$ cat config.mk
export PLATFORM = asap7
export DESIGN_NAME = uart_imem_loader
export DESIGN_NICKNAME = d
export VERILOG_FILES = /design/src/rtl/cpu_pkg.sv /design/src/rtl/uart_rx_byte.sv /design/src/rtl/uart_imem_loader.sv
export SDC_FILE = /design/constraint.sdc
export NUM_CORES = 1
export LEC_CHECK = 0
export BUFFER_PORTS_ARGS = -buffer_cell BUFx3_ASAP7_75t_R
export CAP_MARGIN = 5
export CORE_UTILIZATION = 25
export CORNER = TC
export DETAILED_ROUTE_END_ITERATION = 6
export PLACE_DENSITY_LB_ADDON = 0.08
export SLEW_MARGIN = 30
export SYNTH_ARGS = -nofsm -noshare
export SYNTH_HDL_FRONTEND = slang
export SYNTH_SLANG_ARGS = --single-unit
$ cat constraint.sdc
# times in ps, capacitances in fF
create_clock -name clk -period 621 [get_ports clk]
set_input_delay 31.05 -clock clk [delete_from_list [all_inputs] [get_ports clk]]
set_output_delay 31.05 -clock clk [all_outputs]
set_load 10 [all_outputs]
$ cat src/rtl/cpu_pkg.sv
// Shared encodings for the boot loader: loader and UART receiver states plus line constants.
package cpu_pkg;

    typedef enum logic [1:0] {
        S_LOAD  = 2'd0,
        S_WRITE = 2'd1,
        S_DONE  = 2'd2
    } loader_state_e;

    typedef enum logic [1:0] {
        R_IDLE  = 2'd0,
        R_START = 2'd1,
        R_DATA  = 2'd2,
        R_STOP  = 2'd3
    } rx_state_e;

    localparam logic     UART_IDLE      = 1'b1;
    localparam int       UART_DATA_BITS = 8;

endpackage

$ cat src/rtl/uart_rx_byte.sv
// 8N1 UART byte receiver: 2-flop synchroniser, start-bit glitch rejection, centre sampling,
// one-cycle byte_valid / framing_err pulses.
module uart_rx_byte
    import cpu_pkg::*;
#(
    parameter int CLKS_PER_BIT = 16
) (
    input  logic       clk_i,
    input  logic       rst_i,
    input  logic       rx_i,
    output logic [7:0] data_o,
    output logic       byte_valid_o,
    output logic       framing_err_o
);

    localparam int CNT_W = $clog2(CLKS_PER_BIT);
    localparam int HALF  = CLKS_PER_BIT / 2;

    logic             sync1_q;
    logic             sync2_q;
    logic             prev_q;
    rx_state_e        state_q;
    logic [CNT_W-1:0] cnt_q;
    logic [2:0]       bit_cnt_q;
    logic [7:0]       shift_q;
    logic [7:0]       data_q;
    logic             byte_valid_q;
    logic             framing_err_q;

    // Synchroniser, bit timer and frame sequencing; a frame only starts on a high-to-low edge.
    always_ff @(posedge clk_i or posedge rst_i) begin
        if (rst_i) begin
            sync1_q       <= UART_IDLE;
            sync2_q       <= UART_IDLE;
            prev_q        <= UART_IDLE;
            state_q       <= R_IDLE;
            cnt_q         <= '0;
            bit_cnt_q     <= 3'd0;
            shift_q       <= 8'd0;
            data_q        <= 8'd0;
            byte_valid_q  <= 1'b0;
            framing_err_q <= 1'b0;
        end else begin
            sync1_q       <= rx_i;
            sync2_q       <= sync1_q;
            prev_q        <= sync2_q;
            byte_valid_q  <= 1'b0;
            framing_err_q <= 1'b0;
            case (state_q)
                R_IDLE: begin
                    cnt_q <= '0;
                    if (prev_q == UART_IDLE && sync2_q != UART_IDLE) begin
                        state_q <= R_START;
                    end
                end
                R_START: begin
                    if (cnt_q == CNT_W'(HALF - 1)) begin
                        cnt_q <= '0;
                        if (sync2_q == UART_IDLE) begin
                            state_q <= R_IDLE;
                        end else begin
                            state_q   <= R_DATA;
                            bit_cnt_q <= 3'd0;
                        end
                    end else begin
                        cnt_q <= cnt_q + CNT_W'(1);
                    end
                end
                R_DATA: begin
                    if (cnt_q == CNT_W'(CLKS_PER_BIT - 1)) begin
                        cnt_q   <= '0;
                        shift_q <= {sync2_q, shift_q[7:1]};
                        if (bit_cnt_q == 3'(UART_DATA_BITS - 1)) begin
                            state_q <= R_STOP;
                        end else begin
                            bit_cnt_q <= bit_cnt_q + 3'd1;
                        end
                    end else begin
                        cnt_q <= cnt_q + CNT_W'(1);
                    end
                end
                R_STOP: begin
                    if (cnt_q == CNT_W'(CLKS_PER_BIT - 1)) begin
                        cnt_q   <= '0;
                        state_q <= R_IDLE;
                        if (sync2_q == UART_IDLE) begin
                            data_q       <= shift_q;
                            byte_valid_q <= 1'b1;
                        end else begin
                            framing_err_q <= 1'b1;
                        end
                    end else begin
                        cnt_q <= cnt_q + CNT_W'(1);
                    end
                end
                default: state_q <= R_IDLE;
            endcase
        end
    end

    assign data_o        = data_q;
    assign byte_valid_o  = byte_valid_q;
    assign framing_err_o = framing_err_q;

endmodule

$ cat src/rtl/uart_imem_loader.sv
// Boot loader: packs UART bytes little-endian into words, writes CELL_NUMBERS words to
// instruction memory, then releases the CPU from reset.
module uart_imem_loader
    import cpu_pkg::*;
#(
    parameter int CLKS_PER_BIT = 16,
    parameter int CELL_NUMBERS = 64
) (
    input  logic        clk,
    input  logic        rst,
    input  logic        uart_rx,
    output logic        mem_we,
    output logic [31:0] mem_addr,
    output logic [31:0] mem_wdata,
    output logic        load_done,
    output logic        cpu_hold,
    output logic        framing_err
);

    localparam int          IDX_RAW = $clog2(CELL_NUMBERS + 1);
    localparam int          IDX_W   = (IDX_RAW < 1) ? 1 : IDX_RAW;
    localparam logic [31:0] CELLS   = 32'(CELL_NUMBERS);

    logic [7:0]       rx_data_s;
    logic             byte_valid_s;
    logic             framing_err_s;
    logic [31:0]      idx_ext_s;

    loader_state_e    state_q;
    logic [1:0]       lane_q;
    logic [31:0]      word_q;
    logic [IDX_W-1:0] word_idx_q;
    logic             mem_we_q;
    logic [31:0]      mem_addr_q;
    logic [31:0]      mem_wdata_q;
    logic             load_done_q;

    uart_rx_byte #(
        .CLKS_PER_BIT(CLKS_PER_BIT)
    ) u_rx (
        .clk_i        (clk),
        .rst_i        (rst),
        .rx_i         (uart_rx),
        .data_o       (rx_data_s),
        .byte_valid_o (byte_valid_s),
        .framing_err_o(framing_err_s)
    );

    assign idx_ext_s = 32'(word_idx_q);

    // Loader FSM; the 4th byte registers the write so mem_we appears the following cycle.
    always_ff @(posedge clk or posedge rst) begin
        if (rst) begin
            state_q     <= S_LOAD;
            lane_q      <= 2'd0;
            word_q      <= 32'd0;
            word_idx_q  <= '0;
            mem_we_q    <= 1'b0;
            mem_addr_q  <= 32'd0;
            mem_wdata_q <= 32'd0;
            load_done_q <= 1'b0;
        end else begin
            case (state_q)
                S_LOAD: begin
                    if (CELLS == 32'd0) begin
                        state_q     <= S_DONE;
                        load_done_q <= 1'b1;
                    end else if (byte_valid_s) begin
                        word_q[8*lane_q +: 8] <= rx_data_s;
                        if (lane_q == 2'd3) begin
                            lane_q      <= 2'd0;
                            state_q     <= S_WRITE;
                            mem_we_q    <= 1'b1;
                            mem_addr_q  <= {idx_ext_s[29:0], 2'b00};
                            mem_wdata_q <= {rx_data_s, word_q[23:0]};
                        end else begin
                            lane_q <= lane_q + 2'd1;
                        end
                    end else begin
                        lane_q <= lane_q;
                    end
                end
                S_WRITE: begin
                    mem_we_q   <= 1'b0;
                    word_idx_q <= word_idx_q + IDX_W'(1);
                    if (byte_valid_s) begin
                        word_q[7:0] <= rx_data_s;
                        lane_q      <= 2'd1;
                    end else begin
                        lane_q <= 2'd0;
                    end
                    if (idx_ext_s + 32'd1 == CELLS) begin
                        state_q     <= S_DONE;
                        load_done_q <= 1'b1;
                    end else begin
                        state_q <= S_LOAD;
                    end
                end
                S_DONE: begin
                    mem_we_q    <= 1'b0;
                    load_done_q <= 1'b1;
                end
                default: state_q <= S_LOAD;
            endcase
        end
    end

    assign mem_we      = mem_we_q;
    assign mem_addr    = mem_addr_q;
    assign mem_wdata   = mem_wdata_q;
    assign load_done   = load_done_q;
    assign cpu_hold    = ~load_done_q;
    assign framing_err = framing_err_s;

endmodule

==> metrics.md, run 1 <==
| Metric | Value |
|---|---|
| Number of diodes | 0 |
| CTS HTree Levels | 3 |
| Category of the worst setup path capture point | flip-flop |
| Via count of the first global-routing pass | between 3000 and 4000 |
| Number of hold violations in the final report | 0 |
| Worst Hold End | u_rx.sync1_q |
| Storage element area | around 40 um2 |
| Number of DRC violations after detailed routing | 0 |
| Highest net fanout along the worst path | 12 |
| Critical hold path startpoint | uart_rx |
| M4 wire len | 80 um |
| Instance area after placement | between 80 and 90 um2 |
| Final core occ | 29.95% |
| Total die area | about 350 um2 |
| Post-CTS sizing | 0 |
| Final number of setup-violating endpoints | 0 |
| Die Span X | 18.76 um |
| Count of placed standard cells including taps | roughly 700 |
| GPL Wtd Cong | about 0.52 |
| DPL Wire Length | a little under 900 um |
| Number of iterations in the first detailed-routing pass | 4 |
| Relative max-transition margin | between 40 and 50% |
| Required @ worst endpoint | between 600 and 700 ps |
| Post-CTS setup-driven buffer insertion count | 0 |
| Launch instance of the worst register-to-register path | u_rx.state_q[1] |
| Count of hold-fix buffers inserted at cts | 4 |
| Outcome | completed |
| Site row count | just over 60 |
| Post-Place Worst Slack | roughly 320 ps |
| Multi-input gate area in the final layout | roughly 24 um2 |
| Arrival time at the worst endpoint | roughly 350 ps |
| Total number of clock tree sinks | approximately 110 |
| Hold WS | 9.150 ps |
| Setup clock skew after layout | between 4 and 5 ps |
| Non-filler instance count after layout | around 720 |
| Clock-pin slew on the worst setup and hold paths | around 30 ps |
| Total M3 wirelength after detailed routing | slightly above 600 um |
| Cell with the biggest individual delay on the critical path | DFFASRHQNx1 |
| Die span in y | 18.76 um |
| Hold depth | 4 |
| Share of post-route cells with drive strength above 1 | between 20 and 30% |
| Final design area excluding fillers | just over 80 um2 |
| Reported max-cap violation count | 0 |
| Total CTS buffers | 9 |
| Cell area after technology mapping | ~70 um2 |
| Delay of the slowest cell on the worst path | 102 ps |
| Clock insertion delay at the later pin of the skew report | roughly 68 ps |
| Nets | approximately 600 |
| Achievable clock frequency | around 3300 MHz |
| Top-Level Pins | 71 |
| DR WL/cell | ~1.8 um |
| Power per cell area | between 4000 and 5000 nW/um2 |
| Area Overhead vs Synth | 17.24% |
| Starting density of the core | approximately a quarter |
| Post-synthesis instance total | 445 |
| Post-detailed-route via-to-cell ratio | 5.626 |
| Maximum number of pins on one net before global-route repair | 58 |
| GRT Resource Usage Total | between 4 and 5% |
| Number of warnings reported in the yosys synthesis log | 1 |
| Overall Power | 384.4 uW |
| Post-Synthesis Mean Instance Area | roughly 0.16 um2 |
| Area contributors post-synth | DFFASRHQNx1 (57%), AOI21x1 (6.5%), NAND2x1 (6.0%), OA21x2 (5.8%), AND2x2 (5.7%) |
| Total vias in the final route | about 4100 |
| CTS Buffer Depth | 2 |
| Post-route setup TNS | 0 ps |
| Sequential element share of the synthesized area | between 50% and 60% |
| Global route total overflow | 0 |
| Routed length on M2 | between 500 and 600 um |
| Clock period minus final worst setup slack | 300.8 ps |
| Number of filler cells placed in the layout | roughly 1300 |
| Worst Setup Start Kind | flip-flop |
| Count of input and output buffers | 45 |
| Worst IR Drop VDD | around 1.3 mV |
| Unrepaired setup endpoints after global routing | false |
| Cell-by-cell trace of the critical path | INVx1 > AND5x1 > AND2x2 > AO21x1 |
| Iter 0 DRT Violations | between 70 and 80 |
| Slew of the pin with the lowest slew margin | 190.2 ps |
| CTS root buffer | BUFx4 |
| ANT nets after route | 0 |
| Type of the worst min-delay path | primary input to flip-flop |
| Number of storage elements in the synthesis netlist | 106 |
| Class of the most critical setup path | flip-flop to flip-flop |
| Unique cell type count in the Yosys netlist | 32 |
| Leakage dissipation | 62.30 nW |
| Global-route wire length before repair | approximately 2100 um |
| Detailed Route WL | between 1000 and 1500 um |
| Area share of the largest cell type after synthesis | between 50% and 60% |
| Area of the core region | about 270 um2 |
| Worst-case setup margin in the final layout | 320.2 ps |
| TritonCTS clock tree | built |
| Largest area contributor in the synthesized netlist | DFFASRHQNx1 |
| R2r endpoint | u_rx.bit_cnt_q[0] |
| Slack of the worst reg-to-reg path | about 320 ps |
| R2R cell count | 4 |
| Max Transition Viols Final | 0 |
| Final period util | just under 50% |
==> cell usage after synthesis <==
library cell / instances
OR4x1: 6
AO32x1: 1
AOI211x1: 1
OR5x1: 4
NOR3x1: 2
XNOR2x2: 3
AO21x1: 7
OR2x2: 4
AOI21x1: 39
AOI22x1: 1
BUFx6f: 1
AND5x1: 4
OR3x1: 9
AND3x1: 3
BUFx3: 7
TIEHIx1: 1
INVx2: 1
BUFx2: 35
INVx4: 1
INVx1: 56
OA21x2: 40
TIELOx1: 1
AND2x2: 46
OAI21x1: 2
XNOR2x1: 1
NOR2x1: 4
XOR2x2: 7
OR4x2: 1
OA211x2: 2
NAND2x1: 48
DFFASRHQNx1: 106
AO221x1: 1
==> cell families (layout without fill, tap and decap cells) <==
logic type | count (synthesis) | after routing | share of synthesized area, %
other | 2 | 131 | 0.1246
xor gates and xnor gates | 11 | 11 | 2.534
AOI/OAI and AO/OA | 94 | 94 | 14.66
DFF | 106 | 106 | 57.24
and+or+nand+nor | 131 | 131 | 17.03
buffers and inverters | 101 | 126 | 8.411
==> final cells by class <==
cell class,count,share of cell area [%]
Sequential cell,106,48.82
Multi-Input combinational cell,236,29.19
Tie cell,131,6.962
Timing Repair Buffer,52,5.456
Tap cell,122,4.322
Inverter,58,3.189
Clock buffer,13,1.718
Clock inverter,3,0.3366
==> flip-flops by register name, indices dropped and copies added (netlist names), 3 cells and up <==
name / count
mem_wdata: 32
word_q: 24
u_rx.data_o: 8
u_rx.shift_q: 8
mem_addr: 7
word_idx_q: 7
u_rx.cnt_q: 4
u_rx.bit_cnt_q: 3
==> critical path: cells and delay by family (launching register included) <==
| family | cells | cell delay (ps) |
|---|---|---|
| compound gates | 1 | 16 |
| buf+inv | 1 | 51 |
| flops | 1 | 102 |
| simple gates | 2 | 114 |
==> report_power, final <==
part	internal [mW]	total [mW]	leakage, nW	switching [mW]
registers	0.156	0.192	15.3	0.0355
clock network	0.0428	0.110	2.02	0.0671
logic	0.0357	0.0825	45.0	0.0468
total	0.235	0.384	62.3	0.149
==> layout by cell type, fill, tap and decap left out, drive strengths merged <==
cell type,Yosys,final
OAI21,2,2
AND5,4,4
OR5,4,4
AO221,1,1
BUF,43,65
AND3,3,3
DFFASRHQN,106,106
OR4,7,7
AO21,7,7
OR3,9,9
OA211,2,2
OA21,40,40
TIEHI,1,106
INV,58,61
AOI211,1,1
XOR2,7,7
AOI21,39,39
NOR2,4,4
AOI22,1,1
NAND2,48,48
XNOR2,4,4
OR2,4,4
TIELO,1,25
AO32,1,1
NOR3,2,2
AND2,46,46
==> per-layer routing <==
metal	vias up	global-route usage (%)	part of all wire, %
M7	-	0	0
M5	0	1.111	2.7
M3	139	8.871	48
M4	43	2.126	6.2
M1	1554	-	-
M2	2320	11.03	43
M6	0	0	0
==> worst max path at each step <==
| stage | from | endpoint | slack [ps] | depth (start not counted) |
|---|---|---|---|---|
| global route | u_rx.state_q[1] | u_rx.bit_cnt_q[0] | 306 | 4 |
| global placement | u_rx.state_q[1] | u_rx.bit_cnt_q[0] | 330 | 4 |
| floorplan | rst | u_rx.prev_q | 182 | 1 |
| detailed placement | u_rx.state_q[1] | u_rx.bit_cnt_q[0] | 323 | 4 |
| CTS | u_rx.state_q[1] | u_rx.bit_cnt_q[0] | 319 | 4 |
| finish | u_rx.state_q[1] | u_rx.bit_cnt_q[0] | 320 | 4 |
(Power assumes the default switching activity.)
==> run 2, diff against run 1 <==
- clock period: 621 -> 270 ps (I/O delays scaled with it)
==> run 2 against run 1 <==
Effect of this change: sequential power rose by 120%; critical path type unchanged; combinational power rose to 2.9 times the previous value; largest power group unchanged; register-to-register slack got worse by 310 ps; worst setup slack got worse by 310 ps; non-clock buffer count rose by 25; utilization rose by 0.88 points.
==> metrics.md, run 2 (synthesized netlist as in run 1, its figures left out) <==
| Metric | Value |
|---|---|
| Slew of the pin with the lowest slew margin | 116.6 ps (was 190.2 ps) |
| Area of the core region | 274.8 um2 (unchanged) |
| Count of placed standard cells including taps | 721 (was 701) |
| Area Overhead vs Synth | 20.66% (was 17.24%) |
| Global-route wire length before repair | 2127 um (was 2069 um) |
| Commonest non-fill, non-tap cells in the layout | DFFASRHQNx1 (106), TIEHIx1 (106), BUFx3 (64), INVx1 (55), NAND2x1 (48) (was DFFASRHQNx1 (106), TIEHIx1 (106), INVx1 (55), NAND2x1 (48), BUFx3 (48)) |
| Die span in y | 18.76 um (unchanged) |
| GPL Wtd Cong | 0.5179 (was 0.5215) |
| Non-filler instance count after layout | 746 (was 721) |
| Clock-pin slew on the worst setup and hold paths | 32 ps (was 30 ps) |
| Relative max-transition margin | 63.55% (was 40.58%) |
| DPL Wire Length | 932 um (was 876.3 um) |
| ANT nets after route | 0 (unchanged) |
| Hold depth | 5 (was 4) |
| Switching power share of the total | 38.74% (was 38.88%) |
| Count of input and output buffers | 45 (unchanged) |
| Relative contribution of combinational cells to total power | 25.8% (was 21.5%) |
| Total CTS buffers | 9 (unchanged) |
| Clock insertion delay at the later pin of the skew report | 68 ps (about the same) |
| Power share of the clock group | 28.2% (was 28.6%) |
| Number of diodes | 0 (unchanged) |
| Achievable clock frequency | 3856 MHz (was 3324 MHz) |
| Post-detailed-route via-to-cell ratio | 5.739 (was 5.626) |
| Total internal power | 566.0 uW (was 234.9 uW) |
| Launch instance of the worst register-to-register path | u_rx.cnt_q[1] (was u_rx.state_q[1]) |
| Critical path origin | u_rx.cnt_q[1] (was u_rx.state_q[1]) |
| Share of post-route cells with drive strength above 1 | 32.05% (was 29.05%) |
| Number of filler cells placed in the layout | 1303 (was 1315) |
| Reg power frac | 46.0% (was 49.9%) |
| Worst-case setup margin in the final layout | 10.69 ps (was 320.2 ps) |
| Setup clock skew after layout | 4.977 ps (was 4.170 ps) |
| CTS Buffer Depth | 2 (unchanged) |
| Iter 0 DRT Violations | 73 (was 77) |
| R2R cell count | 4 (unchanged) |
| Highest net fanout along the worst path | 9 (was 12) |
| CTS HTree Levels | 3 (unchanged) |
| Detailed Route WL | 1340 um (was 1286 um) |
| Nets | 622 (was 597) |
| Unrepaired setup endpoints after global routing | false (unchanged) |
| DR WL/cell | 1.796 um (was 1.784 um) |
| Via count of the first global-routing pass | 4052 (was 3852) |
| Final number of setup-violating endpoints | 0 (unchanged) |
| Post-route setup TNS | 0 ps (unchanged) |
| Power per cell area | 10910 nW/um2 (was 4670 nW/um2) |
| Post-Place Worst Slack | 8.911 ps (was 323.3 ps) |
| Reported max-cap violation count | 0 (unchanged) |
| TritonCTS clock tree | built (unchanged) |
| Maximum number of pins on one net before global-route repair | 46 (was 58) |
| Final period util | 96.04% (was 48.44%) |
| Die Span X | 18.76 um (unchanged) |
| Starting density of the core | 25.55% (unchanged) |
| Global route total overflow | 0 (unchanged) |
| Worst IR Drop VDD | 3.207 mV (was 1.301 mV) |
| Total vias in the final route | 4281 (was 4056) |
| Total number of clock tree sinks | 106 (unchanged) |
| Arrival time at the worst endpoint | 308 ps (was 352 ps) |
| Class of the most critical setup path | flip-flop to flip-flop (unchanged) |
| Site row count | 61 (unchanged) |
| Category of the worst setup path capture point | flip-flop (unchanged) |
| Net load switching power | 358.0 uW (was 149.5 uW) |
| Number of DRC violations after detailed routing | 0 (unchanged) |
| Outcome | completed (unchanged) |
| Leakage dissipation | 66.56 nW (was 62.30 nW) |
| Required @ worst endpoint | 319 ps (was 672 ps) |
| Hold WS | 6.808 ps (was 9.150 ps) |
| GRT Resource Usage Total | 4.843% (was 4.695%) |
| Number of iterations in the first detailed-routing pass | 3 (was 4) |
| Critical hold path startpoint | uart_rx (unchanged) |
| Worst Setup Start Kind | flip-flop (unchanged) |
| Max Transition Viols Final | 0 (unchanged) |
| Clock period minus final worst setup slack | 259.3 ps (was 300.8 ps) |
| Number of hold violations in the final report | 0 (unchanged) |
| Number of flip-flops under the largest register name | 32 (unchanged) |
| Type of the worst min-delay path | primary input to flip-flop (unchanged) |
| Total die area | 351.8 um2 (unchanged) |
| CTS root buffer | BUFx4 (unchanged) |
| Top-Level Pins | 71 (unchanged) |
| Overall Power | 924.2 uW (was 384.4 uW) |
[run 2: routing by layer]
layer	routed length [um]	track usage (%)
M7	0	0
M6	0	0
M5	40	1.228
M4	85	2.025
M3	640	9.460
M2	574	11.09
[run 2: timing repair]
item / 4_1_cts / 5_1_grt
hold buffers: 9 / 0
setup endpoints to repair: 0 / 2
setup buffers: 0 / 0
endpoints found under the hold margin: 24 / 0
resized for setup: 0 / 1
[run 2: power groups by stage]
stage / Combinational (mW) / Clock (mW) / Sequential, mW
after global routing: 0.252 / 0.283 / 0.433
after CTS: 0.239 / 0.272 / 0.429
after global placement: 0.235 / 0 / 0.440
after floorplan: 0.198 / 0 / 0.423
after detailed placement: 0.236 / 0 / 0.440
final: 0.239 / 0.260 / 0.425
[run 2: cell type report]
cell class,count,area (um2),share of cell area [%]
sequential,106,40.18,47.44
multi-input combinational,236,24.04,28.38
timing repair buffer,77,6.838,8.072
tie,131,5.730,6.764
tap,122,3.558,4.200
inverter,58,2.624,3.098
clock buffer,11,1.298,1.532
clock inverter,5,0.4374,0.5164
[run 2: critical path, stage by stage, from the launching register on]
cell and delay (ps):
DFFASRHQNx1 75, OR4x2 51, OR4x1 62, BUFx3 33
INVx4 15
[run 2: final timing paths]
check	to	slack [ps]
max reg2reg	u_rx.byte_valid_o	11
min reg2reg	u_rx.sync2_q	46
max	u_rx.byte_valid_o	11
max in group asynchronous	u_rx.bit_cnt_q[1]	178
min in group asynchronous	u_rx.sync1_q	14
min	u_rx.sync1_q	7
[run 2: metrics by stage]
step / instance area (um2) / utilization, %
2_1_floorplan: 75.86 / -
3_3_place_gp: 82.30 / 29.95
3_5_place_dp: 82.30 / 29.95
4_1_cts: 84.70 / 30.82
5_1_grt: 84.71 / 30.82
6_report: 84.71 / 30.82
==> run 3, diff against run 2 <==
- CTS_BUF_LIST: unset -> BUFx8_ASAP7_75t_R
==> run 3 against run 2 <==
Effect of this change: worst setup slack improved by 2.1 ps; clock skew decreased by 1.1 ps; non-clock buffer count decreased by 4; maximum frequency increased by 0.83%; design area increased by 0.24%; sequential power about the same; die area unchanged; utilization increased by 0.074 points; first-iteration DRC count increased by 27%; global-route usage about the same; combinational power about the same; largest power group unchanged.
==> metrics.md, run 3 (synthesized netlist as in run 1, its figures left out) <==
| Metric | Value |
|---|---|
| Post-CTS setup-driven buffer insertion count | 0 (unchanged) |
| DPL Wire Length | 932 um (unchanged) |
| Highest net fanout along the worst path | 4 (was 9) |
| Site row count | 61 (unchanged) |
| Overall Power | 967.6 uW (was 924.2 uW) |
| Number of DRC violations after detailed routing | 0 (unchanged) |
| Non-filler instance count after layout | 742 (was 746) |
| Leakage dissipation | 67.05 nW (was 66.56 nW) |
| R2R cell count | 5 (was 4) |
| Cell-by-cell trace of the critical path | BUFx3 > OR3x1 > OA211x2 > OR4x1 > OAI21x1 (was OR4x2 > OR4x1 > BUFx3 > INVx4) |
| Count of input and output buffers | 45 (unchanged) |
| Worst-case setup margin in the final layout | 12.83 ps (was 10.69 ps) |
| Achievable clock frequency | 3888 MHz (was 3856 MHz) |
| Total vias in the final route | 4253 (was 4281) |
| Via count of the first global-routing pass | 4036 (was 4052) |
| Final period util | 95.25% (was 96.04%) |
| Routed length on M2 | 561 um (was 574 um) |
| Clock-pin slew on the worst setup and hold paths | 20 ps (was 32 ps) |
| Instance area after placement | 82.30 um2 (unchanged) |
| Outcome | completed (unchanged) |
| Number of iterations in the first detailed-routing pass | 2 (was 3) |
| Total CTS buffers | 9 (unchanged) |
| Die Span X | 18.76 um (unchanged) |
| TritonCTS clock tree | built (unchanged) |
| GRT Resource Usage Total | 4.797% (was 4.843%) |
| Maximum number of pins on one net before global-route repair | 46 (unchanged) |
| Final core occ | 30.90% (was 30.82%) |
| M4 wire len | 81 um (was 85 um) |
| Count of placed standard cells including taps | 721 (unchanged) |
| Global route total overflow | 0 (unchanged) |
| Die span in y | 18.76 um (unchanged) |
| Crit-path leading delay family | simple AND/OR/NAND/NOR gates (unchanged) |
| Cell with the biggest individual delay on the critical path | DFFASRHQNx1 (unchanged) |
| Class of the most critical setup path | flip-flop to flip-flop (unchanged) |
| Detailed Route WL | 1330 um (was 1340 um) |
| Post-Place Worst Slack | 8.911 ps (unchanged) |
| Number of diodes | 0 (unchanged) |
| Clock period minus final worst setup slack | 257.2 ps (was 259.3 ps) |
| CTS HTree Levels | 3 (unchanged) |
| Worst Setup Start Kind | flip-flop (unchanged) |
| Hold WS | 3.532 ps (was 6.808 ps) |
| CTS root buffer | BUFx8 (was BUFx4) |
| Max Transition Viols Final | 0 (unchanged) |
| Required @ worst endpoint | 311 ps (was 319 ps) |
| Area Overhead vs Synth | 20.95% (was 20.66%) |
| Area of the core region | 274.8 um2 (unchanged) |
| Global-route wire length before repair | 2109 um (was 2127 um) |
| Setup clock skew after layout | 3.912 ps (was 4.977 ps) |
| Number of flip-flops under the largest register name | 32 (unchanged) |
| Iter 0 DRT Violations | 93 (was 73) |
| WP buf/inv | 1 (was 2) |
| Arrival time at the worst endpoint | 298 ps (was 308 ps) |
| Share of post-route cells with drive strength above 1 | 31.45% (was 32.05%) |
| Top-Level Pins | 71 (unchanged) |
| Category of the worst setup path capture point | flip-flop (unchanged) |
| Worst IR Drop VDD | 3.096 mV (was 3.207 mV) |
| CTS Buffer Depth | 2 (unchanged) |
| Relative max-transition margin | 64.23% (was 63.55%) |
| Power per cell area | 11390 nW/um2 (was 10910 nW/um2) |
| Type of the worst min-delay path | primary input to asynchronous set/reset pin (was primary input to flip-flop) |
| Post-detailed-route via-to-cell ratio | 5.732 (was 5.739) |
| Reported max-cap violation count | 0 (unchanged) |
| Top Metal Used | M5 (unchanged) |
| Total number of clock tree sinks | 106 (unchanged) |
| ANT nets after route | 0 (unchanged) |
| Nets | 618 (was 622) |
| Final design area excluding fillers | 84.91 um2 (was 84.71 um2) |
| Delay of the slowest cell on the worst path | 71 ps (was 75 ps) |
| Starting density of the core | 25.55% (unchanged) |
| Number of hold violations in the final report | 0 (unchanged) |
| Total number of cells along the worst setup path | 5 (was 4) |
| Total M3 wirelength after detailed routing | 639 um (was 640 um) |
| Post-route setup TNS | 0 ps (unchanged) |
| Total die area | 351.8 um2 (unchanged) |
| GPL Wtd Cong | 0.5179 (unchanged) |
| Commonest non-fill, non-tap cells in the layout | DFFASRHQNx1 (106), TIEHIx1 (106), BUFx3 (64), INVx1 (55), NAND2x1 (48) (unchanged) |
| DR WL/cell | 1.792 um (was 1.796 um) |
| Clock insertion delay at the later pin of the skew report | 57 ps (was 68 ps) |
| Unrepaired setup endpoints after global routing | false (unchanged) |
| Final number of setup-violating endpoints | 0 (unchanged) |
| Slew of the pin with the lowest slew margin | 114.5 ps (was 116.6 ps) |
run 3: final cells by class:
class	instances	area [um2]
repair buffers	73	6.546
inverters	58	2.624
flip-flops and latches	106	40.18
clock inverters	6	0.4957
fillers	1303	189.9
well taps	122	3.558
multi-input cells	236	24.03
tie cells	131	5.730
clock buffers	10	1.750
run 3: worst paths after layout:
kind / startpoint / endpoint / slack [ps]
max: u_rx.cnt_q[1] / u_rx.state_q[1] / 13
min: rst / mem_addr[5] / 4
max reg2reg: u_rx.cnt_q[1] / u_rx.state_q[1] / 13
min reg2reg: u_rx.sync1_q / u_rx.sync2_q / 47
max in group asynchronous: rst / mem_wdata[10] / 172
min in group clk: uart_rx / u_rx.sync1_q / 6
run 3: metal layers:
layer / global-route usage [%] / up-vias
M7: 0 / -
M3: 9.399 / 160
M1: - / 1596
M5: 1.568 / 0
M4: 1.755 / 48
M2: 10.87 / 2449
M6: 0 / 0
run 3: power by group:
| part | internal [mW] | total (mW) | switching, mW |
|---|---|---|---|
| Sequential | 0.361 | 0.427 | 0.0658 |
| Clock | 0.136 | 0.303 | 0.167 |
| Combinational | 0.108 | 0.238 | 0.129 |
run 3: worst reg2reg max path: stages, from the launching register on:
cell and delay (ps):
DFFASRHQNx1 71, BUFx3 28, OR3x1 39, OA211x2 40, OR4x1 47, OAI21x1 16
run 3: timing repair:
item                      CTS  global route
gates resized for setup     0             0
hold endpoints to repair   24             0
hold buffers                5             0
